==> src/rtl/shifter_defs.sv <==
// Shared definitions for the iterative shifter: operation encodings,
// FSM state encodings and a sizing helper for the per-cycle amount.
package shifter_defs;

    // Operation select values on the mode port.
    localparam logic [1:0] MODE_SLL = 2'b00;
    localparam logic [1:0] MODE_SRL = 2'b01;
    localparam logic [1:0] MODE_SRA = 2'b10;
    localparam logic [1:0] MODE_ROR = 2'b11;

    // Controller states; kept as plain constants so older tools accept them.
    localparam logic [1:0] ST_IDLE  = 2'd0;
    localparam logic [1:0] ST_SHIFT = 2'd1;
    localparam logic [1:0] ST_DONE  = 2'd2;

    // Bits needed to encode a per-cycle shift amount in 0..step.
    function automatic int amt_width(input int step);
        return (step < 1) ? 1 : $clog2(step + 1);
    endfunction

endpackage

==> src/rtl/shift_step.sv <==
// Single combinational shift step of 0..STEP bits. Only STEP+1 fixed
// shift patterns are muxed here, so the cost tracks STEP, not WIDTH.
module shift_step
    import shifter_defs::*;
#(
    parameter int WIDTH = 32,
    parameter int STEP  = 1,
    parameter int AMT_W = 1
) (
    input  logic [WIDTH-1:0] data_i,
    input  logic [1:0]       mode_i,
    input  logic [AMT_W-1:0] amt_i,
    output logic [WIDTH-1:0] data_o
);

    // Select the constant-distance shift matching amt_i; 0 passes through.
    always_comb begin
        data_o = data_i;
        for (int k = 1; k <= STEP; k++) begin
            if (amt_i == AMT_W'(k)) begin
                case (mode_i)
                    MODE_SLL: data_o = data_i << k;
                    MODE_SRL: data_o = data_i >> k;
                    MODE_SRA: data_o = $signed(data_i) >>> k;
                    default:  data_o = (data_i >> k) | (data_i << (WIDTH - k));
                endcase
            end
        end
    end

endmodule

==> src/rtl/iter_shifter.sv <==
// Iterative shifter: captures an operand on start, shifts it by up to
// STEP bits per clock, then presents the result with a one-cycle done.
//
// Handshake: start is looked at only while busy is low (IDLE); a start seen
// there is accepted at that clock edge and busy rises on the next cycle.
// Any start while busy is high is dropped, never queued. done is high for
// exactly one cycle, and out is valid from that cycle until the next done.
module iter_shifter
    import shifter_defs::*;
#(
    parameter int WIDTH   = 32,
    parameter int SHAMT_W = 5,
    parameter int STEP    = 1
) (
    input  logic               clk,
    input  logic               rst_n,
    input  logic               start,
    input  logic [1:0]         mode,
    input  logic [SHAMT_W-1:0] shamt,
    input  logic [WIDTH-1:0]   in,
    output logic               busy,
    output logic               done,
    output logic [WIDTH-1:0]   out,
    output logic [1:0]         dbg_state
);

    localparam int AMT_W = amt_width(STEP);

    logic [1:0]         state_q,  state_d;
    logic [WIDTH-1:0]   work_q,   work_d;
    logic [1:0]         mode_q,   mode_d;
    logic [SHAMT_W-1:0] remain_q, remain_d;
    logic [WIDTH-1:0]   out_q,    out_d;

    logic [AMT_W-1:0]   step_amt;
    logic [SHAMT_W-1:0] remain_next;
    logic [WIDTH-1:0]   step_res;

    // Bits to move this cycle: a full STEP, or whatever is left if less.
    always_comb begin
        if (int'(remain_q) >= STEP) begin
            step_amt = AMT_W'(STEP);
        end else begin
            step_amt = AMT_W'(remain_q);
        end
        remain_next = remain_q - SHAMT_W'(step_amt);
    end

    shift_step #(
        .WIDTH (WIDTH),
        .STEP  (STEP),
        .AMT_W (AMT_W)
    ) u_step (
        .data_i (work_q),
        .mode_i (mode_q),
        .amt_i  (step_amt),
        .data_o (step_res)
    );

    // Controller next-state: capture in IDLE, iterate in SHIFT, pulse in DONE.
    always_comb begin
        state_d  = state_q;
        work_d   = work_q;
        mode_d   = mode_q;
        remain_d = remain_q;
        out_d    = out_q;
        case (state_q)
            ST_IDLE: begin
                if (start) begin
                    work_d   = in;
                    mode_d   = mode;
                    remain_d = shamt;
                    if (shamt == '0) begin
                        // Nothing to shift: result is the operand itself.
                        state_d = ST_DONE;
                        out_d   = in;
                    end else begin
                        state_d = ST_SHIFT;
                    end
                end
            end
            ST_SHIFT: begin
                work_d   = step_res;
                remain_d = remain_next;
                if (remain_next == '0) begin
                    state_d = ST_DONE;
                    out_d   = step_res;
                end
            end
            ST_DONE: begin
                state_d = ST_IDLE;
            end
            default: begin
                state_d = ST_IDLE;
            end
        endcase
    end

    // State registers with synchronous active-low reset clearing everything.
    always_ff @(posedge clk) begin
        if (!rst_n) begin
            state_q  <= ST_IDLE;
            work_q   <= '0;
            mode_q   <= '0;
            remain_q <= '0;
            out_q    <= '0;
        end else begin
            state_q  <= state_d;
            work_q   <= work_d;
            mode_q   <= mode_d;
            remain_q <= remain_d;
            out_q    <= out_d;
        end
    end

    assign busy      = (state_q != ST_IDLE);
    assign done      = (state_q == ST_DONE);
    assign out       = out_q;
    assign dbg_state = state_q;

endmodule

==> config.mk <==
export PLATFORM = asap7
export DESIGN_NAME = iter_shifter
export DESIGN_NICKNAME = d
export VERILOG_FILES = /design/src/rtl/shifter_defs.sv /design/src/rtl/shift_step.sv /design/src/rtl/iter_shifter.sv
export SDC_FILE = /design/constraint.sdc
export NUM_CORES = 1
export LEC_CHECK = 0
export ABC_AREA = 1
export ABC_CLOCK_PERIOD_IN_PS = 780
export BUFFER_PORTS_ARGS = -buffer_cell BUFx4_ASAP7_75t_R
export CAP_MARGIN = 20
export CORE_ASPECT_RATIO = 1.25
export CORE_UTILIZATION = 40
export CORNER = WC
export CTS_BUF_LIST = BUFx4_ASAP7_75t_R
export DETAILED_ROUTE_END_ITERATION = 10
export PLACE_DENSITY = 0.66
export SETUP_SLACK_MARGIN = 20.0
export SYNTH_ARGS = -nofsm -noshare
export SYNTH_HDL_FRONTEND = slang
export SYNTH_SLANG_ARGS = --single-unit
==> constraint.sdc <==
# times in ps, capacitances in fF
create_clock -name clk -period 780 [get_ports clk]
set_input_delay 195 -clock clk [delete_from_list [all_inputs] [get_ports clk]]
set_output_delay 195 -clock clk [all_outputs]
set_load 1 [all_outputs]
==> results of run 1 <==
area by class of cell:
class / instances / area share
Inverter: 66 / 0.0375
Clock buffer: 11 / 0.0142
Tap cell: 108 / 0.0397
Clock inverter: 5 / 0.00386
Timing Repair Buffer: 85 / 0.108
Sequential cell: 73 / 0.268
Multi-Input combinational cell: 405 / 0.528
metal layers:
layer / routed length, um / vias up / share of wire / track usage
M2: 514 / 2646 / 0.36 / 0.161
M1: - / 2018 / - / -
M3: 746 / 220 / 0.53 / 0.170
M5: 47 / 0 / 0.033 / 0.0236
M4: 101 / 56 / 0.072 / 0.0202
M7: 0 / - / 0 / 0
M6: 0 / 0 / 0 / 0
final timing paths:
check / startpoint / depth (start not counted) / endpoint / slack [ps]
worst max-delay path: remain_q[4]$_SDFFE_PN0P_ / 7 / work_q[5]$_SDFFE_PN0P_ / 187
worst min-delay path: out[15]$_SDFFE_PN0P_ / 3 / out[15]$_SDFFE_PN0P_ / 102
worst max register to register: remain_q[4]$_SDFFE_PN0P_ / 7 / work_q[5]$_SDFFE_PN0P_ / 187
worst min register to register: out[15]$_SDFFE_PN0P_ / 3 / out[15]$_SDFFE_PN0P_ / 102
state kept, by name (all words and copies together) (netlist names):
name and count:
remain_q 5, out 32, work_q 32, dbg_state 2
mode_q 2
report_power, final:
part / leakage, nW / internal [W] / switching [W]
logic: 676 / 0.0000883 / 0.000140
registers: 203 / 0.000123 / 0.0000210
clock network: 22.0 / 0.0000212 / 0.0000304
total: 900 / 0.000233 / 0.000191
through the flow:
step                instance area (um^2)  hold slack (ps)  worst slack, ps  utilization  instances
floorplan                           69.6             98.8              314            -        589
global placement                    77.9              102              198        0.456        737
detailed placement                  77.9              103              194        0.456        737
CTS                                 79.3              104              194        0.464        753
global route                        79.3              108              167        0.464        753
finish                              79.3              102              187        0.464        753
worst register-to-register path: cells and delay by family, from the launching register on:
family | cells | stage delay (ps)
compound gates | 2 | 49
buf+inv | 2 | 241
flops | 1 | 101
simple gates | 3 | 192
Yosys cell counts:
| cell type | n | area (um^2) |
|---|---|---|
| AOI21x1 | 152 | 17.7 |
| NAND2x1 | 89 | 7.79 |
| DFFHQNx1 | 73 | 21.3 |
| INVx1 | 63 | 2.76 |
| OAI21x1 | 54 | 6.30 |
| AO21x1 | 36 | 3.15 |
| AND2x2 | 35 | 3.06 |
| BUFx2 | 30 | 2.19 |
| NOR2x1 | 25 | 2.19 |
| BUFx3 | 15 | 1.31 |
| OA21x2 | 4 | 0.408 |
| INVx2 | 3 | 0.175 |
| NOR2x2 | 2 | 0.292 |
| NOR3x1 | 2 | 0.321 |
| OA211x2 | 2 | 0.233 |
| OR3x1 | 2 | 0.175 |
| AND3x1 | 1 | 0.0875 |
| AO22x1 | 1 | 0.131 |
cells by family (layout without fill, tap and decap cells):
group,after synthesis,count (layout),synth area share
AO/OA/AOI/OAI,249,249,0.402
buffers and inverters,111,167,0.0924
flip-flops,73,73,0.306
AND/OR/NAND/NOR,156,156,0.200
==> run metrics, run 1 <==
status=complete, no violations; drt drc=0; Max Cap Violations=0; clock sink count=73; Pre-antenna DRT Iters=4; Arr. time, crit path=674 ps; Post-DP HPWL=966 um; CP top delay family=buffers and inverters; total die area=231 um^2; clock network latency to the later pin of the worst-skew pair=91 ps; Die Y=16.7 um; Clock Tree Root=BUFx4; CTS HTree Levels=3; Syn Std Cell Area=69.6 um^2; commonest non-fill, non-tap cell in the layout=AOI21x1; via-per-instance ratio=6.56; post-synthesis instance total=589; clk buf depth=2; required time of the critical path=861 ps; Num CTS Buffers=9; ratio of cells with drive above 1 in the final layout=0.231; std cell rows=54; Leak=900 nW; CTS resizes=0; DRT iter0 DRCs=55; Worst Path Buf+Inv=2; n_diodes=0; routed len/inst=1.87 um; Mapped Nets=631; crit path kind=register to register; maximum VDD drop=1470 uV; Fin Clk Skew=6.07 ps; CP max-delay cell=INVx2; Yosys reg bits=73; Avg Cell Area, Syn=0.118 um^2; Register Area=21.3 um^2; Starting Density=0.407; Worst Tran Pin Value=274 ps; TritonCTS clock tree=done; Overflow after GRT=0; Die W=13.8 um; Final Cycle Share=0.760; setup_tns=0 ps; CP endpoint kind=register; most frequent cells in the layout=152 x AOI21x1, 89 x NAND2x1, 88 x BUFx4, 73 x DFFHQNx1, 61 x INVx1; Reg clk slew, reported paths=36 ps; Hold Path Class=register to register; global-route wire length before repair=2360 um; Worst path max stage delay=134 ps; total power=0.000425 W; Hold Violations, Final=0; max-slew violations=0; routability cong.=0.518; DRT Wirelength=1410 um; CORE AREA=171 um^2; Layout fillers=926; antenna viol nets, final=0; Slew HR=0.145; RSZ-0062 raised after global routing=no; Distinct cells, synth=18; Total GRT Usage=0.0775; upper clock frequency limit=1690 MHz; Seq/Total Area, Yosys=0.306; IO Pins=78; Cell Chain, Critical Path=NAND2x1 -> NOR3x1 -> INVx2 -> BUFx2 -> NAND2x1 -> AOI21x1 -> AOI21x1; nets=682; cts hold-fix bufs=0; vias in the first global route=5036; CP max FO=22; Final min period=593 ps; port bufs=77; Pwr per Cell Area=5360 nW/um^2; pin count of the biggest net entering global routing=66; startpoint types=register; area occupied by multi-input gates=41.9 um^2; routed vias=4940; Setup Viol. Count Final=0; Post-CTS Setup Bufs=0; number of synthesis warnings=1; Area Overhead vs Synth=14.0%
(Power assumes the default switching activity.)
==> run 2: changes to the inputs <==
- ABC_CLOCK_PERIOD_IN_PS: 780 -> 480
- PLACE_DENSITY: 0.66 -> 0.68
- clock period: 780 -> 480 ps (I/O delays scaled with it)
==> run 2 against run 1 <==
  * Critical endpoint is now done
  * Via count grew 1.2%
  * Flip-flop and latch count unchanged
  * Count of clock-buffer cells in the layout is 2 lower
  * Critical path type is now register to primary output
  * Combinational power grew 64%
  * Sequential power grew 61%
  * Largest power group unchanged
==> run metrics, run 2 (synthesis results as in run 1) <==
clk buf depth=2; Pwr per Cell Area=8610 nW/um^2; routability cong.=0.518; pin count of the biggest net entering global routing=37; status=complete, no violations; Die W=13.8 um; CP endpoint kind=primary output; port bufs=77; clock network latency to the later pin of the worst-skew pair=93 ps; upper clock frequency limit=2230 MHz; std cell rows=54; startpoint types=register; placed cell count=748; global-route wire length before repair=2300 um; IO Pins=78; DRT Wirelength=1400 um; most frequent cells in the layout=152 x AOI21x1, 88 x NAND2x1, 86 x BUFx4, 72 x DFFHQNx1, 61 x INVx1; Worst path max stage delay=117 ps; routed len/inst=1.82 um; Final Non-Filler Cells=766; n_diodes=0; CP max FO=5; routed vias=5000; Overflow after GRT=0; Clock Power Share=0.119; clock sink count=73; vias in the first global route=4931; Sw Pwr=0.000315 W; Slew HR=0.304; nets=695; crit path kind=register to primary output; setup_tns=0 ps; ratio of cells with drive above 1 in the final layout=0.249; maximum VDD drop=2360 uV; drt drc=0; CP max-delay cell=DFFHQNx2; TritonCTS clock tree=done; total power=0.000693 W; Cell Chain, Critical Path=INVx1 -> NOR2x1 -> BUFx4; total die area=231 um^2; Area Overhead vs Synth=15.6%; Arr. time, crit path=329 ps; DRT iter0 DRCs=95; Pre-antenna DRT Iters=3; commonest non-fill, non-tap cell in the layout=AOI21x1; Reg clk slew, reported paths=37 ps; Final min period=449 ps; Worst Tran Pin Value=223 ps; placed inst area=78.8 um^2; Seq pwr share=0.338; Fin Clk Skew=6.76 ps; Leak=918 nW; Total GRT Usage=0.0754; Setup Viol. Count Final=0; Num CTS Buffers=9; Hold Path Class=input pin to register; max-slew violations=0; via-per-instance ratio=6.53; CORE AREA=171 um^2; Max Cap Violations=0; Comb power frac=0.543; finished layout cell area=80.4 um^2; R2R Setup Slk=39 ps; Post-DP HPWL=1050 um; Hold Violations, Final=0; total internal power=0.000377 W; antenna viol nets, final=0; Clock Tree Root=BUFx4; Final Cycle Share=0.935; Starting Density=0.407; sw frac=0.455; cts hold-fix bufs=0; RSZ-0062 raised after global routing=no; required time of the critical path=360 ps; CTS HTree Levels=3; Die Y=16.7 um
## run 2: changes by cell type in the layout (fill, tap and decap cells not counted), sizes merged
cell / before / now
BUF: 96 / 107
INV: 71 / 73
## run 2: layout make-up
cell class	instances	area, um^2
Clock buffer	9	0.919
Inverter	66	2.97
Timing Repair Buffer	98	9.68
Fill cell	938	90.4
Sequential cell	73	21.3
Clock inverter	7	0.467
Tap cell	108	3.15
Multi-Input combinational cell	405	41.9
## run 2: power groups by stage
stage / clock network (W) / logic [W] / registers [W]
2_1_floorplan: 0 / 0.000313 / 0.000237
3_3_place_gp: 0 / 0.000371 / 0.000240
3_5_place_dp: 0 / 0.000376 / 0.000241
4_1_cts: 0.0000839 / 0.000377 / 0.000235
5_1_grt: 0.0000879 / 0.000397 / 0.000237
6_report: 0.0000824 / 0.000376 / 0.000234
## run 2: routing by layer
metal	track usage	wire, um	up-vias
M1	-	-	2044
M2	0.158	529	2697
M3	0.161	729	206
M4	0.0194	83	53
M5	0.0272	52	0
M6	0	0	0
M7	0	0	-
## run 2: final timing paths
kind                              from                  endpoint  cells after the start
max          dbg_state[0]$_SDFFE_PN0P_                      done                      3
min                           shamt[4]  remain_q[4]$_SDFFE_PN0P_                      3
max reg2reg  dbg_state[1]$_SDFFE_PN0P_   work_q[13]$_SDFFE_PN0P_                      7
min reg2reg       out[11]$_SDFFE_PN0P_      out[11]$_SDFFE_PN0P_                      3
## run 2: per-stage QoR
step                      hold WS (ps)   util  setup WS [ps]
after floorplan                   98.8      -           88.9
after global placement             102  0.461           60.1
after detailed placement           103  0.461           56.2
after CTS                         74.3  0.469           14.0
after global routing              70.5  0.471           20.3
final                             76.8  0.471           31.3
## run 2: what timing repair did
| action | CTS | global route |
|---|---|---|
| setup buffers | 0 | 2 |
| setup endpoints to repair | 1 | 2 |
| gates cloned | 0 | 0 |
| resized for setup | 0 | 2 |
## run 2: critical path, delay by kind of cell (launching register included)
family        cells  cell delay (ps)
flops             1              117
simple gates      1               24
buf+inv           2               94
